--- config.mk ---
export PLATFORM = ihp-sg13g2
export DESIGN_NAME = axi_lite_master
export DESIGN_NICKNAME = d
export VERILOG_FILES = /design/src/rtl/axi_lite_pkg.sv /design/src/rtl/axi_lite_master.sv
export SDC_FILE = /design/constraint.sdc
export NUM_CORES = 1
export LEC_CHECK = 0
export ABC_CLOCK_PERIOD_IN_PS = 1700
export BUFFER_PORTS_ARGS = -buffer_cell sg13g2_buf_2
export CORE_ASPECT_RATIO = 1.4
export CORE_MARGIN = 18
export CORE_UTILIZATION = 35
export CTS_CLUSTER_DIAMETER = 100
export CTS_CLUSTER_SIZE = 6
export DETAILED_ROUTE_END_ITERATION = 6
export GPL_TIMING_DRIVEN = 0
export PLACE_DENSITY = 0.7
export SLEW_MARGIN = 20
export SYNTH_ARGS = -nofsm -noshare
export SYNTH_HDL_FRONTEND = slang
export SYNTH_SLANG_ARGS = --single-unit
--- constraint.sdc ---
create_clock -name AXI_ACLK -period 1.7 [get_ports AXI_ACLK]
set_input_delay 0.34 -clock AXI_ACLK [delete_from_list [all_inputs] [get_ports AXI_ACLK]]
set_output_delay 0.34 -clock AXI_ACLK [all_outputs]
set_load 0.01 [all_outputs]
--- src/rtl/axi_lite_pkg.sv ---
// Shared constants for the AXI4-Lite initiator: response codes and FSM states.
package axi_lite_pkg;

    localparam logic [1:0] RESP_OKAY   = 2'b00;
    localparam logic [1:0] RESP_EXOKAY = 2'b01;
    localparam logic [1:0] RESP_SLVERR = 2'b10;
    localparam logic [1:0] RESP_DECERR = 2'b11;

    typedef enum logic [1:0] {
        IDLE = 2'd0,
        WR   = 2'd1,
        RD   = 2'd2
    } state_e;

endpackage

--- src/rtl/axi_lite_master.sv ---
// AXI4-Lite initiator: converts single-beat core load/store requests into
// AXI-Lite read/write transactions, one outstanding at a time.
module axi_lite_master
    import axi_lite_pkg::*;
#(
    parameter int unsigned AXI_AWIDTH = 32,
    parameter int unsigned AXI_DWIDTH = 32
) (
    input  logic                    AXI_ACLK,
    input  logic                    AXI_ARESETN,
    // core request / response
    input  logic                    req_valid,
    output logic                    req_ready,
    input  logic                    req_we,
    input  logic [AXI_AWIDTH-1:0]   req_addr,
    input  logic [AXI_DWIDTH-1:0]   req_wdata,
    input  logic [AXI_DWIDTH/8-1:0] req_wstrb,
    output logic                    rsp_valid,
    output logic [AXI_DWIDTH-1:0]   rsp_rdata,
    output logic                    rsp_err,
    // write address / data / response channels
    output logic [AXI_AWIDTH-1:0]   AXI_AWADDR,
    output logic                    AXI_AWVALID,
    input  logic                    AXI_AWREADY,
    output logic [AXI_DWIDTH-1:0]   AXI_WDATA,
    output logic [AXI_DWIDTH/8-1:0] AXI_WSTRB,
    output logic                    AXI_WVALID,
    input  logic                    AXI_WREADY,
    input  logic [1:0]              AXI_BRESP,
    input  logic                    AXI_BVALID,
    output logic                    AXI_BREADY,
    // read address / data channels
    output logic [AXI_AWIDTH-1:0]   AXI_ARADDR,
    output logic                    AXI_ARVALID,
    input  logic                    AXI_ARREADY,
    input  logic [AXI_DWIDTH-1:0]   AXI_RDATA,
    input  logic [1:0]              AXI_RRESP,
    input  logic                    AXI_RVALID,
    output logic                    AXI_RREADY
);

    localparam int unsigned STRB_W = AXI_DWIDTH / 8;

    state_e                  state_q, state_d;
    logic [AXI_AWIDTH-1:0]   addr_q, addr_d;
    logic [AXI_DWIDTH-1:0]   wdata_q, wdata_d;
    logic [STRB_W-1:0]       wstrb_q, wstrb_d;
    logic                    awvalid_q, awvalid_d;
    logic                    wvalid_q, wvalid_d;
    logic                    bready_q, bready_d;
    logic                    arvalid_q, arvalid_d;
    logic                    rready_q, rready_d;
    logic                    aw_done_q, aw_done_d;
    logic                    w_done_q, w_done_d;
    logic                    b_seen_q, b_seen_d;
    logic                    ar_done_q, ar_done_d;
    logic                    r_seen_q, r_seen_d;
    logic                    err_q, err_d;
    logic                    rsp_valid_q, rsp_valid_d;
    logic                    rsp_err_q, rsp_err_d;
    logic [AXI_DWIDTH-1:0]   rdata_q, rdata_d;

    logic aw_hs, w_hs, b_hs, ar_hs, r_hs;

    assign aw_hs = awvalid_q & AXI_AWREADY;
    assign w_hs  = wvalid_q  & AXI_WREADY;
    assign b_hs  = bready_q  & AXI_BVALID;
    assign ar_hs = arvalid_q & AXI_ARREADY;
    assign r_hs  = rready_q  & AXI_RVALID;

    // Next-state logic: accept in IDLE, track per-channel handshakes, complete when all seen
    always_comb begin
        state_d     = state_q;
        addr_d      = addr_q;
        wdata_d     = wdata_q;
        wstrb_d     = wstrb_q;
        awvalid_d   = awvalid_q;
        wvalid_d    = wvalid_q;
        bready_d    = bready_q;
        arvalid_d   = arvalid_q;
        rready_d    = rready_q;
        aw_done_d   = aw_done_q;
        w_done_d    = w_done_q;
        b_seen_d    = b_seen_q;
        ar_done_d   = ar_done_q;
        r_seen_d    = r_seen_q;
        err_d       = err_q;
        rdata_d     = rdata_q;
        rsp_valid_d = 1'b0;
        rsp_err_d   = 1'b0;

        case (state_q)
            IDLE: begin
                if (req_valid) begin
                    addr_d    = req_addr;
                    aw_done_d = 1'b0;
                    w_done_d  = 1'b0;
                    b_seen_d  = 1'b0;
                    ar_done_d = 1'b0;
                    r_seen_d  = 1'b0;
                    err_d     = 1'b0;
                    if (req_we) begin
                        wdata_d   = req_wdata;
                        wstrb_d   = req_wstrb;
                        awvalid_d = 1'b1;
                        wvalid_d  = 1'b1;
                        bready_d  = 1'b1;
                        state_d   = WR;
                    end else begin
                        arvalid_d = 1'b1;
                        rready_d  = 1'b1;
                        state_d   = RD;
                    end
                end
            end
            WR: begin
                if (aw_hs) begin
                    awvalid_d = 1'b0;
                    aw_done_d = 1'b1;
                end
                if (w_hs) begin
                    wvalid_d = 1'b0;
                    w_done_d = 1'b1;
                end
                // an early B (before AW/W finish) is still recorded; completion waits
                if (b_hs) begin
                    b_seen_d = 1'b1;
                    err_d    = (AXI_BRESP != RESP_OKAY);
                end
                if (aw_done_d && w_done_d && b_seen_d) begin
                    bready_d    = 1'b0;
                    rsp_valid_d = 1'b1;
                    rsp_err_d   = err_d;
                    state_d     = IDLE;
                end
            end
            RD: begin
                if (ar_hs) begin
                    arvalid_d = 1'b0;
                    ar_done_d = 1'b1;
                end
                if (r_hs) begin
                    r_seen_d = 1'b1;
                    rdata_d  = AXI_RDATA;
                    err_d    = (AXI_RRESP != RESP_OKAY);
                end
                if (ar_done_d && r_seen_d) begin
                    rready_d    = 1'b0;
                    rsp_valid_d = 1'b1;
                    rsp_err_d   = err_d;
                    state_d     = IDLE;
                end
            end
            default: begin
                state_d = IDLE;
            end
        endcase
    end

    // State and output registers; reset discards any pending transaction
    always_ff @(posedge AXI_ACLK or negedge AXI_ARESETN) begin
        if (!AXI_ARESETN) begin
            state_q     <= IDLE;
            addr_q      <= '0;
            wdata_q     <= '0;
            wstrb_q     <= '0;
            awvalid_q   <= 1'b0;
            wvalid_q    <= 1'b0;
            bready_q    <= 1'b0;
            arvalid_q   <= 1'b0;
            rready_q    <= 1'b0;
            aw_done_q   <= 1'b0;
            w_done_q    <= 1'b0;
            b_seen_q    <= 1'b0;
            ar_done_q   <= 1'b0;
            r_seen_q    <= 1'b0;
            err_q       <= 1'b0;
            rdata_q     <= '0;
            rsp_valid_q <= 1'b0;
            rsp_err_q   <= 1'b0;
        end else begin
            state_q     <= state_d;
            addr_q      <= addr_d;
            wdata_q     <= wdata_d;
            wstrb_q     <= wstrb_d;
            awvalid_q   <= awvalid_d;
            wvalid_q    <= wvalid_d;
            bready_q    <= bready_d;
            arvalid_q   <= arvalid_d;
            rready_q    <= rready_d;
            aw_done_q   <= aw_done_d;
            w_done_q    <= w_done_d;
            b_seen_q    <= b_seen_d;
            ar_done_q   <= ar_done_d;
            r_seen_q    <= r_seen_d;
            err_q       <= err_d;
            rdata_q     <= rdata_d;
            rsp_valid_q <= rsp_valid_d;
            rsp_err_q   <= rsp_err_d;
        end
    end

    assign req_ready   = (state_q == IDLE);
    assign rsp_valid   = rsp_valid_q;
    assign rsp_rdata   = rdata_q;
    assign rsp_err     = rsp_err_q;
    assign AXI_AWADDR  = addr_q;
    assign AXI_AWVALID = awvalid_q;
    assign AXI_WDATA   = wdata_q;
    assign AXI_WSTRB   = wstrb_q;
    assign AXI_WVALID  = wvalid_q;
    assign AXI_BREADY  = bready_q;
    assign AXI_ARADDR  = addr_q;
    assign AXI_ARVALID = arvalid_q;
    assign AXI_RREADY  = rready_q;

endmodule

--- ihp-sg13g2_excerpts/config.mk ---
# Some lines of ihp-sg13g2/config.mk
# The design's config.mk overrides what is set with ?=.
export DONT_USE_CELLS += \
sg13g2_lgcp_1 \
sg13g2_sighold \
sg13g2_slgcp_1 \
sg13g2_dfrbp_2
export IO_PLACER_V ?= Metal2
export IO_PLACER_H ?= Metal3
export MIN_ROUTING_LAYER    ?= Metal2
export MAX_ROUTING_LAYER    ?= Metal5
--- ihp-sg13g2_excerpts/tech.lef ---
# Some lines of ihp-sg13g2/lef/sg13g2_tech.lef
LAYER Metal2
  TYPE ROUTING ;
  DIRECTION VERTICAL ;
  PITCH 0.48 ;
  WIDTH 0.20 ;
END Metal2
LAYER Metal3
  TYPE ROUTING ;
  DIRECTION HORIZONTAL ;
  PITCH 0.42 ;
  WIDTH 0.20 ;
END Metal3
LAYER Metal4
  TYPE ROUTING ;
  DIRECTION VERTICAL ;
  PITCH 0.48 ;
  WIDTH 0.20 ;
END Metal4
LAYER Metal5
  TYPE ROUTING ;
  DIRECTION HORIZONTAL ;
  PITCH 0.42 ;
  WIDTH 0.20 ;
END Metal5
# Some lines of ihp-sg13g2/lef/sg13g2_stdcell.lef
SITE CoreSite
  CLASS CORE ;
  SIZE 0.48 BY 3.78 ;
END CoreSite
--- ihp-sg13g2_excerpts/setRC.tcl ---
# Some lines of ihp-sg13g2/setRC.tcl
# Resistance in kohm and capacitance in pF, per um of wire. Final timing uses extracted values instead.
set_layer_rc -layer Metal2 -resistance 2.53519E-03 -capacitance 1.69121E-04
set_layer_rc -layer Metal3 -resistance 1.54329E-03 -capacitance 1.82832E-04
set_layer_rc -layer Metal4 -resistance 6.31424E-04 -capacitance 1.66454E-04
set_layer_rc -layer Metal5 -resistance 6.84051E-04 -capacitance 8.57431E-05
set_wire_rc -signal -resistance 2.07259E-03 -capacitance 1.73072E-04
set_wire_rc -clock -resistance 2.48603E-03 -capacitance 1.44812E-04
--- ihp-sg13g2_excerpts/cells.lib ---
/* Excerpt of the cell library that the flow read, with its values unchanged. Cells: for some kinds
   of gate, the type with the most instances after synthesis of run 1. Some cells of the worst setup
   path after layout of run 1 are included. Some of that path's arcs have their delay table, in
   full. Other cells, attributes and tables are omitted. */
/* ihp-sg13g2/lib/sg13g2_stdcell_typ_1p20V_25C.lib */
library (sg13g2_stdcell_typ_1p20V_25C) {
  delay_model : table_lookup;
  capacitive_load_unit (1,pf);
  leakage_power_unit : "1pW";
  time_unit : "1ns";
  voltage_unit : "1V";
  nom_temperature : 25;
  nom_voltage : 1.2;
  operating_conditions (sg13g2_stdcell_typ_1p20V_25C) {
    process : 1;
    temperature : 25;
    voltage : 1.2;
  }
  lu_table_template (TIMING_DELAY_7x7ds1) {
    variable_1 : input_net_transition;
    variable_2 : total_output_net_capacitance;
  }
  cell (sg13g2_a21oi_1) {
    area : 9.072;
    cell_leakage_power : 114.477;
    pin (Y) {
      direction : "output";
      function : "!((A1*A2)+B1)";
    }
    pin (A1) {
      direction : "input";
      capacitance : 0.00301392;
    }
    pin (A2) {
      direction : "input";
      capacitance : 0.00304949;
    }
    pin (B1) {
      direction : "input";
      capacitance : 0.00287829;
    }
  }
  cell (sg13g2_buf_1) {
    area : 7.2576;
    cell_leakage_power : 110.317;
    pin (X) {
      direction : "output";
      function : "A";
    }
    pin (A) {
      direction : "input";
      capacitance : 0.00226339;
    }
  }
  cell (sg13g2_buf_2) {
    area : 9.072;
    pin (X) {
      direction : "output";
      function : "A";
      timing () {
        related_pin : "A";
        timing_sense : positive_unate;
        timing_type : combinational;
        cell_rise (TIMING_DELAY_7x7ds1) {
          index_1 ("0.0186, 0.0966, 0.174, 0.3294, 0.6408, 1.263, 2.5074");
          index_2 ("0.001, 0.0468, 0.078, 0.1296, 0.216, 0.36, 0.6");
          values ( \
            "0.0560683, 0.126202, 0.169967, 0.241918, 0.362315, 0.562233, 0.895548", \
            "0.0935084, 0.164723, 0.20844, 0.280341, 0.400506, 0.601202, 0.934418", \
            "0.117733, 0.190429, 0.234213, 0.306203, 0.42641, 0.626761, 0.960431", \
            "0.152792, 0.229717, 0.272788, 0.344359, 0.46425, 0.664215, 0.997503", \
            "0.200937, 0.287749, 0.330368, 0.401223, 0.520785, 0.719891, 1.05289", \
            "0.26609, 0.368462, 0.411913, 0.48229, 0.601108, 0.800279, 1.13212", \
            "0.354724, 0.48041, 0.528316, 0.600564, 0.719995, 0.917843, 1.24889" \
          );
        }
      }
    }
    pin (A) {
      direction : "input";
      capacitance : 0.00261926;
    }
  }
  cell (sg13g2_dfrbpq_1) {
    area : 48.9888;
    cell_leakage_power : 510.516;
    pin (Q) {
      direction : "output";
      function : "IQ";
    }
    pin (CLK) {
      direction : "input";
      capacitance : 0.00276968;
    }
    pin (D) {
      direction : "input";
      capacitance : 0.00141962;
    }
    pin (RESET_B) {
      direction : "input";
      capacitance : 0.00508666;
    }
    ff (IQ,IQN) {
      clear : "RESET_B'";
      clocked_on : "CLK";
      next_state : "D";
    }
  }
  cell (sg13g2_mux2_1) {
    area : 18.144;
    cell_leakage_power : 246.339;
    pin (X) {
      direction : "output";
      function : "(!S*A0)+(S*A1)";
    }
    pin (A0) {
      direction : "input";
      capacitance : 0.00278055;
    }
    pin (A1) {
      direction : "input";
      capacitance : 0.00288461;
    }
    pin (S) {
      direction : "input";
      capacitance : 0.00505031;
    }
  }
  cell (sg13g2_nor2_1) {
    area : 7.2576;
    pin (Y) {
      direction : "output";
      function : "!(A+B)";
      timing () {
        related_pin : "B";
        timing_sense : negative_unate;
        timing_type : combinational;
        cell_fall (TIMING_DELAY_7x7ds1) {
          index_1 ("0.0186, 0.0966, 0.174, 0.3294, 0.6408, 1.263, 2.5074");
          index_2 ("0.001, 0.0234, 0.039, 0.0648, 0.108, 0.18, 0.3");
          values ( \
            "0.0219387, 0.0737406, 0.108211, 0.165142, 0.260506, 0.419373, 0.68405", \
            "0.0431965, 0.119781, 0.157191, 0.215366, 0.310773, 0.469518, 0.734276", \
            "0.0545436, 0.154157, 0.198188, 0.261703, 0.359724, 0.518755, 0.783124", \
            "0.0688692, 0.205559, 0.262306, 0.339533, 0.449556, 0.615191, 0.880689", \
            "0.0873237, 0.280785, 0.358076, 0.459941, 0.597672, 0.790102, 1.0737", \
            "0.10902, 0.384406, 0.495475, 0.63532, 0.822689, 1.06863, 1.40788", \
            "0.131103, 0.515321, 0.67762, 0.882984, 1.14255, 1.48329, 1.92656" \
          );
        }
      }
    }
    pin (A) {
      direction : "input";
      capacitance : 0.00304068;
    }
    pin (B) {
      direction : "input";
      capacitance : 0.00291906;
    }
  }
  cell (sg13g2_o21ai_1) {
    area : 9.072;
    cell_leakage_power : 126.64;
    pin (Y) {
      direction : "output";
      function : "!((A1+A2)*B1)";
    }
    pin (A1) {
      direction : "input";
      capacitance : 0.00337155;
    }
    pin (A2) {
      direction : "input";
      capacitance : 0.0033406;
    }
    pin (B1) {
      direction : "input";
      capacitance : 0.00320963;
    }
  }
}
Word-level counts from Yosys, hierarchy flattened
Cells that the tools add are included.

Register bits: 115. Input port bits: 113. Word-level logic and storage cells: 98.

Equality and inequality tests: 10. Multiplexer cells: 44. Bitwise operators: 5. Reduce and logical (&&, ||, !) cells: 21.

Operator list (count): $mux 1 (26); $pmux 1 s2 (12); $reduce_and 4->1 (5); $ne 2x2->1 const B (7); $reduce_and 2->1 (5); $mux 2 (4); $reduce_bool 2->1 (4); $pmux 2 s3 (1); $reduce_and 3->1 (2); $and 1x1->1 (5); $logic_and 1x1->1 (3); $pmux 1 s3 (1); $reduce_bool 3->1 (1); $eq 2x1->1 const B (1); $eq 2x2->1 const B (1); $logic_not 2->1 (1); $ne 2x1->1 const B (1).

Logic depth before layout (Yosys ltp)
Gate-level depths: netlist of run 1.

Depth in word-level cells: 7. Mapped depth: 6. Depth with buffers taken out: 4.

Worst setup path before layout of run 1
No wires, ideal clock.

Path kind: in2reg. Start: in req_valid. End: reg wdata_q[15], in the netlist AXI_WDATA[15]. Setup time: 0.122 ns. Data arrival time: 0.892 ns. Data required time: 1.578 ns. Slack: 0.686 ns. Stages on the path: 5. Cell sequence: nand2b_2 > nor3_2 > buf_8 > buf_8 > mux2_1.

Longest elaborated chain between the ends: 1.

RTL lines: from (decl) (line axi_lite_master.sv:12) `input logic req_valid,`; $reduce_and 3->1 (no source line); to (signal assigned) (line axi_lite_master.sv:184) `wdata_q <= wdata_d;`; to (decl) (line axi_lite_master.sv:46) `logic [AXI_DWIDTH-1:0] wdata_q, wdata_d;`.

Every way passes these cells. A chain may end at the register's enable or synchronous reset.

Worst setup path in the final report of run 1
Start: reg state_q[0]. End: out req_ready.

Longest elaborated chain between the ends: 1.

RTL lines: from (decl) (line axi_lite_master.sv:44) `state_e state_q, state_d;`; from (signal assigned) (line axi_lite_master.sv:182) `state_q <= state_d;`; $logic_not 2->1 (line axi_lite_master.sv:203) `assign req_ready = (state_q == IDLE);`; to (decl) (line axi_lite_master.sv:13) `output logic req_ready,`.

Every way passes these cells.

Use of the excerpt's cells after synthesis of run 1
Instances and area: dfrbpq_1 (count 115, area of all instances 5633.7 µm²); mux2_1 (count 101, area of all instances 1832.5 µm²); buf_1 (count 34, area of all instances 246.8 µm²); a21oi_1 (count 13, area of all instances 117.9 µm²); o21ai_1 (count 12, area of all instances 108.9 µm²); nor2_1 (count 11, area of all instances 79.8 µm²); buf_2 (count 1, area of all instances 9.1 µm²); other types (16) (count 50, area of all instances 575.1 µm²); all cells (count 337, area of all instances 8603.8 µm²).

Slew, load and delay along the final worst setup path of run 1
Extracted parasitics: loads include the wires, and delays are computed at the effective capacitance, not at the whole load.

Path kind: reg2out. Clock arrival at the launching flip-flop: 0.3539 ns.

Arc by arc: dfrbpq_1 (timing arc CLK to Q, edges rise to rise, input wire delay 0.0000 ns, input transition 0.0237 ns, fanout 1, load 0.0050 pF, arc delay 0.1704 ns, output arrival 0.5243 ns); buf_4 (timing arc A to X, edges rise to rise, input wire delay 0.0000 ns, input transition 0.0315 ns, fanout 2, load 0.0080 pF, arc delay 0.0835 ns, output arrival 0.6078 ns); buf_1 (timing arc A to X, edges rise to rise, input wire delay 0.0001 ns, input transition 0.0261 ns, fanout 8, load 0.0459 pF, arc delay 0.1813 ns, output arrival 0.7892 ns); buf_1 (timing arc A to X, edges rise to rise, input wire delay 0.0003 ns, input transition 0.1918 ns, fanout 3, load 0.0223 pF, arc delay 0.1708 ns, output arrival 0.9603 ns); buf_2 (timing arc A to X, edges rise to rise, input wire delay 0.0002 ns, input transition 0.0995 ns, fanout 8, load 0.0424 pF, arc delay 0.1585 ns, output arrival 1.1190 ns); nor2_1 (timing arc B to Y, edges rise to fall, input wire delay 0.0003 ns, input transition 0.0956 ns, fanout 1, load 0.0032 pF, arc delay 0.0504 ns, output arrival 1.1698 ns); buf_2 (timing arc A to X, edges fall to fall, input wire delay 0.0000 ns, input transition 0.0488 ns, fanout 1, load 0.0129 pF, arc delay 0.0911 ns, output arrival 1.2610 ns).

Data arrival time: 1.2611 ns. Data required time: 1.3600 ns. Slack: 0.0989 ns.

==> run summary, run 1 <==
Synth Net Count: 450
Synth Register Bits: 115
failing checks: fanout limit
register area share after synthesis: 65.5%
global-route Metal4 utilization: 0.111%
Metal2 global-route usage: 21.6%
post-synthesis cell count: 337
Crit Path Max Fanout: 8
Synth-to-Final Area Change: 47.6%
Slew HR: 88.4%
synth warn: 1
mean number of vias per cell: 5.42
NetSw: 3.10 mW
largest net degree at the start of global routing: 17
Reg power frac: 44.8%
antenna viol nets, final: 0
Internal: 10.2 mW
Design Area, Final: 12,700 sq um
busiest grt layer: Metal2
PD cells: 1050 nW/um^2
r2r startpoint: state_q[0]
FP Rows: 48
vias post-DR: 3,705
sinks on the clock net: 115
final hold violation count: 0
vias in the first global route: 4,025
Tot Pwr: 13.3 mW
Cell Area, Synth: 8600 sq um
Hold Path Depth: 2
worst path cell trace: buf_4 -> buf_1 -> buf_1 -> buf_2 -> nor2_1 -> buf_2
TritonCTS clock tree: done
max-fanout violation count: 1
sw frac: 23.3%
DRT Pass-1 Iters: 4
delay of the slowest critical-path stage: 180 ps
global-route wire length before repair: 31.9 mm
final wirelength: 22.0 mm
VDD IR-drop max: 6.78 mV
CTS Hold Bufs: 0
DP Area: 11,100 sq um
GP Congestion: 0.540
hold slack: 173 ps
Reg2Reg Depth: 7
H-tree depth: 5
Worst Setup End Kind: output pin
leakage: 823 nW
Fillers: 1,275
result of the run: finished with violations
initial antenna violation count: 0
Clock Skews: 3.34 ps
fin. max-slew vios: 0
combinational power share: 26.0%
setup_tns: 0 ps
Worst Setup SP: state_q[0]
R2R Path End: rsp_rdata[30]
routed len/inst: 32.2 um
Metal3 WL post-DR: 8.86 mm
slowest CP cell: buf_1
Clk network pwr share: 29.1%
Metal3 Usage GRT: 11.0%
CTS Buf Count: 49
DIE WIDTH: 169 um
worst min path class: primary input to flop
startpoint types: flop
Syn Area/Cell: 25.5 sq um
Final nets: 785
initial core utilization: 35.9%
Slew @ Worst Pin: 292 ps
DRC: 0
R2R setup slack: 170 ps
Max Cap Viol: 0
synth unique cells: 23
critical path class: flop to output pin
Max Freq: 625 MHz
CTS max path bufs: 3
most common library cell in the layout ignoring fill and taps: buf_2
Die ar.: 37,300 sq um
later-pin clock latency in the skew report: 360 ps
most frequent cells in the layout: 255 x buf_2, 115 x dfrbpq_1, 101 x mux2_1
IO Port Bufs: 252
Finished Layout Cells: 683
overall die height: 222 um
Metal2 WL: 12.8 mm
minimum clock period: 1600 ps
DRT iter0 DRCs: 186
CTS clk-pin slew, worst paths: 20 ps
Worst Setup EP: req_ready
core area: 24,000 sq um
post-DP HPWL: 17.6 mm
I/O pin count: 253
arrival time at the worst endpoint: 1260 ps
Metal4 WL post-DR: 357 um
Inserted Diodes: 0
Overflow after GRT: 0
fin crit share: 94.2%
RSZ-0062 raised after global routing: no
critical path required time: 1360 ps
# placed instances: 621
Total GRT Usage: 7.85%
root buffer cell: buf_8
number of setup violations in the final report: 0
share of layout cells above drive strength 1: 46.6%
# Taps: 0
-- cell type report --
class | instances | area, sq um | share of cell area (%)
clock inverters | 13 | 70.8 | 0.557
plain buffers | 45 | 483 | 3.80
clock buffers | 49 | 1500 | 11.8
inverters | 10 | 54.4 | 0.429
multi-input cells | 167 | 2430 | 19.2
repair buffers | 284 | 2520 | 19.9
flip-flops and latches | 115 | 5630 | 44.4
-- critical path: cells and delay by family, from the launching register on --
family / cells / cell delay (ps)
buffers and inverters: 5 / 680
and+or+nand+nor: 1 / 50
DFF: 1 / 170
-- timing repair --
item                                    in CTS  in global routing
endpoints found under the setup margin       0                 16
gates resized for setup                      0                  2
setup buffers                                0                  0
-- through the flow --
| stage | utilization, % | setup WS (ps) |
|---|---|---|
| 3_3_place_gp | 45.5 | -280 |
| 6_report | 53.0 | 98.9 |
| 5_1_grt | 53.0 | 16.6 |
| 3_5_place_dp | 46.4 | -110 |
| 4_1_cts | 53.0 | 17.6 |
| 2_1_floorplan | - | 686 |
-- power groups by stage --
stage	clock [mW]	combinational, mW	sequential, mW
finish	3.88	3.46	5.96
global route	4.08	3.72	6.08
CTS	3.92	3.51	5.98
detailed placement	0	3.48	5.99
global placement	0	3.37	5.95
floorplan	0	1.52	6.12
-- how the worst min path moves through the flow --
stage,from,end,slack [ps]
after detailed placement,ar_done_q,ar_done_q,300
final,req_addr[29],AXI_ARADDR[29],170
after floorplan,ar_done_q,ar_done_q,280
after CTS,AXI_RDATA[5],rsp_rdata[5],150
after global placement,aw_done_q,aw_done_q,290
after global routing,AXI_RDATA[26],rsp_rdata[26],140
-- registers in the layout (all words and copies together) (netlist names), 2 cells and up --
| register | flops |
|---|---|
| AXI_ARADDR | 32 |
| state_q | 2 |
| AXI_WDATA | 32 |
| rsp_rdata | 32 |
| AXI_WSTRB | 4 |
-- synth_stat cells --
library cell | n | area (sq um)
dfrbpq_1 | 115 | 5630
mux2_1 | 101 | 1830
buf_1 | 34 | 247
a21oi_1 | 13 | 118
o21ai_1 | 12 | 109
nor2_1 | 11 | 79.8
inv_1 | 10 | 54.4
buf_8 | 9 | 212
nand2_1 | 4 | 29.0
nor2b_1 | 4 | 36.3
a22oi_1 | 3 | 32.5
and2_1 | 3 | 27.2
nand2b_1 | 3 | 27.2
nor3_1 | 3 | 27.2
nand3_1 | 2 | 18.1
nor2_2 | 2 | 21.8
or2_1 | 2 | 18.1
a21o_1 | 1 | 12.7
buf_2 | 1 | 9.07
buf_4 | 1 | 14.5
nand2b_2 | 1 | 14.5
nand3b_1 | 1 | 12.7
nor3_2 | 1 | 16.3
-- kinds of logic (layout without fill, tap and decap cells) --
group / count (synthesis) / in the layout / share of synthesized area [%]
AOI/OAI and AO/OA: 29 / 29 / 3.16
DFF: 115 / 115 / 65.5
muxes: 101 / 101 / 21.3
and+or+nand+nor: 37 / 37 / 3.82
buffers and inverters: 55 / 401 / 6.24
-- metal layers --
layer | vias to the layer above | part of all wire, %
Metal5 | - | 0
Metal4 | 0 | 1.6
Metal3 | 51 | 40
Metal2 | 1738 | 58
Metal1 | 1916 | -
Power figures use the tool's default switching activity.
==> run 2, diff against run 1 <==
--- a/config.mk
+++ b/config.mk
@@ -9,12 +9,12 @@
 export BUFFER_PORTS_ARGS = -buffer_cell sg13g2_buf_2
 export CORE_ASPECT_RATIO = 1.4
 export CORE_MARGIN = 18
-export CORE_UTILIZATION = 35
+export CORE_UTILIZATION = 51
 export CTS_CLUSTER_DIAMETER = 100
 export CTS_CLUSTER_SIZE = 6
 export DETAILED_ROUTE_END_ITERATION = 6
 export GPL_TIMING_DRIVEN = 0
-export PLACE_DENSITY = 0.7
+export PLACE_DENSITY = 0.95
 export SLEW_MARGIN = 20
 export SYNTH_ARGS = -nofsm -noshare
 export SYNTH_HDL_FRONTEND = slang
==> run summary, run 2 (same netlist as run 1, synthesis figures left out) <==
dpl ws: -49.8 ps (+60.2 ps)
Metal3 Usage GRT: 14.9% (+3.9 points)
final hold violation count: 0 (unchanged)
Final nets: 785 (unchanged)
initial core utilization: 52.0% (+16 points)
final wirelength: 25.1 mm (+14%)
hold slack: 169 ps (-3.58 ps)
Fillers: 611 (-52%)
later-pin clock latency in the skew report: 360 ps (about the same)
Max Freq: 630 MHz (+0.89%)
post-layout util: 76.8% (+24 points)
FP Rows: 40 (-17%)
Overflow after GRT: 0 (unchanged)
Slew @ Worst Pin: 266 ps (-26.2 ps)
mean number of vias per cell: 5.96 (+9.9%)
vias post-DR: 4,071 (+9.9%)
sinks on the clock net: 115 (unchanged)
overall die height: 190 um (-14%)
DRC: 0 (unchanged)
Metal2 global-route usage: 36.7% (+15 points)
GP Congestion: 0.587 (+8.6%)
share of layout cells above drive strength 1: 46.6% (unchanged)
CTS Buf Count: 49 (unchanged)
global-route wire length before repair: 36.0 mm (+13%)
worst min path class: primary input to flop
DIE WIDTH: 146 um (-13%)
Metal2 WL: 15.2 mm (+19%)
# Taps: 0 (unchanged)
Slew HR: 89.4% (+1.0 points)
# placed instances: 621 (unchanged)
Clock Skews: 9.72 ps (+6.38 ps)
fin crit share: 93.4% (-0.83 points)
H-tree depth: 5 (unchanged)
Die ar.: 27,700 sq um (-26%)
vias in the first global route: 4,091 (+1.6%)
VDD IR-drop max: 11.0 mV (+63%)
root buffer cell: buf_8
I/O pin count: 253 (unchanged)
Synth-to-Final Area Change: 47.6% (unchanged)
largest net degree at the start of global routing: 17 (unchanged)
routed len/inst: 36.8 um (+14%)
core area: 16,500 sq um (-31%)
PD cells: 1070 nW/um^2 (+2.2%)
arrival time at the worst endpoint: 1250 ps (about the same)
critical path required time: 1360 ps (about the same)
RSZ-0062 raised after global routing: no
Metal4 WL post-DR: 1.09 mm (+200%)
post-DP HPWL: 18.5 mm (+5.1%)
fin. max-slew vios: 0 (unchanged)
critical path class: flop to output pin
CTS Hold Bufs: 0 (unchanged)
most common library cell in the layout ignoring fill and taps: buf_2
initial antenna violation count: 0 (unchanged)
startpoint types: flop
Max Cap Viol: 0 (unchanged)
Tot Pwr: 13.6 mW (+2.2%)
final worst slack: 113 ps (+14.1 ps)
TritonCTS clock tree: done
max-fanout violation count: 1 (unchanged)
Finished Layout Cells: 683 (unchanged)
leakage: 376 nW (-54%)
most frequent cells in the layout: 255 x buf_2, 115 x dfrbpq_1, 101 x mux2_1
result of the run: finished with violations
antenna viol nets, final: 0 (unchanged)
Inserted Diodes: 0 (unchanged)
IO Port Bufs: 252 (unchanged)
DRT Pass-1 Iters: 4 (unchanged)
CTS max path bufs: 3 (unchanged)
Metal3 WL post-DR: 8.81 mm (-0.60%)
number of setup violations in the final report: 0 (unchanged)
CTS clk-pin slew, worst paths: 20 ps (about the same)
minimum clock period: 1590 ps (-14.1 ps)
Total GRT Usage: 12.3% (+4.5 points)
DRT iter0 DRCs: 316 (+70%)
Crit Path Max Fanout: 8 (unchanged)
busiest grt layer: Metal2
Worst Setup End Kind: output pin
failing checks: fanout limit
global-route Metal4 utilization: 0.553% (+0.44 points)
-- run 2: path summary, 6_finish.rpt --
path                              start             end  slack [ps]  cells after the start
max                          state_q[0]       req_ready         110                      6
min                        req_addr[27]  AXI_ARADDR[27]         170                      2
max reg2reg                  state_q[0]   rsp_rdata[17]         190                      7
min reg2reg                    w_done_q        w_done_q         310                      2
max in group asynchronous   AXI_ARESETN    AXI_WDATA[0]         550                      5
min in group asynchronous   AXI_ARESETN    AXI_WDATA[4]         520                      3
-- run 2: power by group --
| group | total [mW] | switching, mW | internal [mW] |
|---|---|---|---|
| sequential | 6.04 | 0.588 | 5.45 |
| clock | 3.93 | 1.13 | 2.81 |
| combinational | 3.62 | 1.68 | 1.95 |
-- run 2: final cells by class --
cell class / count / area (sq um) / area share, %
timing repair buffer: 284 / 2520 / 19.9
sequential: 115 / 5630 / 44.4
buffer: 45 / 483 / 3.80
multi-input combinational: 167 / 2430 / 19.2
clock buffer: 49 / 1500 / 11.8
inverter: 10 / 54.4 / 0.429
clock inverter: 13 / 70.8 / 0.557
-- run 2: what timing repair did --
action                                  CTS  global route
endpoints found under the setup margin    0            13
setup buffers                             0             0
resized for setup                         0             2
hold endpoints to repair                  0             0
-- run 2: per-stage QoR --
stage / instance area (sq um) / setup TNS [ps]
after floorplan: 8600 / 0
after global placement: 10900 / -21830
after detailed placement: 11100 / -555
after CTS: 12700 / 0
after global routing: 12700 / 0
final: 12700 / 0
-- run 2: critical path: stages, from the launching register on --
cell and delay [ps]:
dfrbpq_1 170, buf_4 80, buf_1 170, buf_1 160, buf_2 150, nor2_1 60, buf_2 90
-- run 2: per-layer routing --
layer / part of all wire [%] / vias to the layer above
Metal5: 0.016 / -
Metal2: 61 / 1988
Metal3: 35 / 168
Metal1: - / 1913
Metal4: 4.3 / 2
==> run 3, diff against run 2 <==
--- a/config.mk
+++ b/config.mk
@@ -5,10 +5,10 @@
 export SDC_FILE = /design/constraint.sdc
 export NUM_CORES = 1
 export LEC_CHECK = 0
-export ABC_CLOCK_PERIOD_IN_PS = 1700
+export ABC_CLOCK_PERIOD_IN_PS = 2000
 export BUFFER_PORTS_ARGS = -buffer_cell sg13g2_buf_2
 export CORE_ASPECT_RATIO = 1.4
-export CORE_MARGIN = 18
+export CORE_MARGIN = 20
 export CORE_UTILIZATION = 51
 export CTS_CLUSTER_DIAMETER = 100
 export CTS_CLUSTER_SIZE = 6
==> constraint.sdc (replaced) <==
create_clock -name AXI_ACLK -period 2 [get_ports AXI_ACLK]
set_input_delay 0.4 -clock AXI_ACLK [delete_from_list [all_inputs] [get_ports AXI_ACLK]]
set_output_delay 0.4 -clock AXI_ACLK [all_outputs]
set_load 0.01 [all_outputs]
==> run summary, run 3 (same netlist as run 1, synthesis figures left out) <==
result of the run: finished with violations
DRT Pass-1 Iters: 4 (unchanged)
worst path cell trace: buf_4 -> buf_1 -> buf_1 -> buf_1 -> nor2_1 -> buf_2
most common library cell in the layout ignoring fill and taps: buf_2
dpl ws: 169 ps (+219 ps)
critical path class: flop to output pin
Bufs and invs on worst path: 5 (unchanged)
Hold Path Depth: 2 (unchanged)
slowest CP cell: buf_1
post-layout util: 78.8% (+2.0 points)
Max Freq: 591 MHz
delay of the slowest critical-path stage: 190 ps (+20 ps)
CTS Hold Bufs: 0 (unchanged)
final wirelength: 25.2 mm (+0.50%)
sinks on the clock net: 115 (unchanged)
Metal2 WL: 15.2 mm (+0.17%)
fin. max-slew vios: 0 (unchanged)
# placed instances: 622 (+0.16%)
I/O pin count: 253 (unchanged)
Slew HR: 88.8% (-0.60 points)
routed len/inst: 36.8 um (+0.21%)
worst min path class: primary input to flop
core area: 16,100 sq um (-2.5%)
CTS Buf Count: 49 (unchanged)
DRT iter0 DRCs: 244 (-23%)
final worst slack: 307 ps (+194 ps)
Die ar.: 29,000 sq um (+4.9%)
GP Congestion: 0.558 (-4.8%)
Synth-to-Final Area Change: 47.7% (about the same)
hold path startpoint: req_addr[28]
Total GRT Usage: 11.7% (-0.58 points)
setup_tns: 0 ps (unchanged)
vias post-DR: 4,051 (-0.49%)
DIE WIDTH: 150 um (+2.7%)
share of layout cells above drive strength 1: 46.1% (-0.43 points)
fin crit share: 84.6%
TritonCTS clock tree: done
startpoint types: flop
final hold violation count: 0 (unchanged)
later-pin clock latency in the skew report: 360 ps (about the same)
critical path's top delay family: buffers and inverters
Crit Path Max Fanout: 8 (unchanged)
max-fanout violation count: 1 (unchanged)
Finished Layout Cells: 685 (+0.29%)
postcts setup bufs: 0 (unchanged)
Clock Skews: 7.52 ps (-2.20 ps)
initial core utilization: 53.3% (+1.3 points)
Fillers: 540 (-12%)
Slew @ Worst Pin: 281 ps (+15.1 ps)
CTS clk-pin slew, worst paths: 30 ps (about the same)
VDD IR-drop max: 7.09 mV (-36%)
DRC: 0 (unchanged)
Inserted Diodes: 0 (unchanged)
R2R Path End: AXI_WDATA[19]
antenna viol nets, final: 0 (unchanged)
vias in the first global route: 4,122 (+0.76%)
CTS max path bufs: 3 (unchanged)
r2r startpoint: state_q[1]
mean number of vias per cell: 5.91 (-0.78%)
critical path required time: 1600 ps (+240 ps)
Worst Hold End: AXI_ARADDR[28]
Post-CTS Resized: 0 (unchanged)
Max Cap Viol: 0 (unchanged)
H-tree depth: 5 (unchanged)
RSZ-0062 raised after global routing: no
global-route wire length before repair: 35.8 mm (-0.62%)
Reg2Reg Depth: 7 (unchanged)
Metal4 WL post-DR: 1.01 mm (-7.1%)
number of setup violations in the final report: 0 (unchanged)
R2R setup slack: 370 ps (+180 ps)
leakage: 356 nW (-5.1%)
PD cells: 907 nW/um^2 (-15%)
root buffer cell: buf_8
overall die height: 194 um (+2.1%)
initial antenna violation count: 0 (unchanged)
CP dominant cell by count: buf_1
most frequent cells in the layout: 253 x buf_2, 115 x dfrbpq_1, 101 x mux2_1
# Taps: 0 (unchanged)
failing checks: fanout limit
Overflow after GRT: 0 (unchanged)
Worst Setup End Kind: output pin
minimum clock period: 1690 ps
Final nets: 787 (+0.25%)
FP Rows: 39 (-2.5%)
IO Port Bufs: 252 (unchanged)
Metal3 WL post-DR: 8.99 mm (+2.1%)
arrival time at the worst endpoint: 1290 ps (+40 ps)
post-DP HPWL: 18.7 mm (+1.0%)
largest net degree at the start of global routing: 17 (unchanged)
-- run 3: area by class of cell --
type / instances / area (sq um) / share of cell area [%]
Sequential cell: 115 / 5630 / 44.3
Timing Repair Buffer: 286 / 2530 / 19.9
Multi-Input combinational cell: 167 / 2430 / 19.1
Clock buffer: 49 / 1500 / 11.8
Buffer: 45 / 483 / 3.80
Clock inverter: 13 / 70.8 / 0.557
Inverter: 10 / 54.4 / 0.428
-- run 3: worst max path at each step --
| stage | start | to | cells past startpoint |
|---|---|---|---|
| 6_report | state_q[0] | req_ready | 6 |
| 3_3_place_gp | AXI_ARESETN | rsp_rdata[1] | 1 |
| 5_1_grt | state_q[0] | req_ready | 6 |
| 3_5_place_dp | req_valid | AXI_WDATA[24] | 8 |
| 2_1_floorplan | req_valid | AXI_WDATA[15] | 5 |
| 4_1_cts | state_q[0] | req_ready | 6 |
-- run 3: per-layer routing --
layer	vias up	part of all wire [%]	global-route usage, %
Metal5	-	0	0
Metal4	0	4.0	0.224
Metal3	166	36	14.4
Metal2	1964	60	34.7
Metal1	1921	-	-
-- run 3: report_power, final --
part / switching (mW) / total [mW] / internal [mW]
combinational: 1.40 / 3.05 / 1.65
sequential: 0.492 / 5.13 / 4.63
clock: 0.967 / 3.35 / 2.38
-- run 3: per-stage QoR --
step | total power [mW] | cell area (sq um) | hold slack (ps)
6_report | 11.5 | 12700 | 228
5_1_grt | 11.9 | 12700 | 204
4_1_cts | 11.5 | 12700 | 210
3_5_place_dp | 8.11 | 11100 | 295
3_3_place_gp | 7.91 | 10900 | 288
2_1_floorplan | 6.49 | 8600 | 277
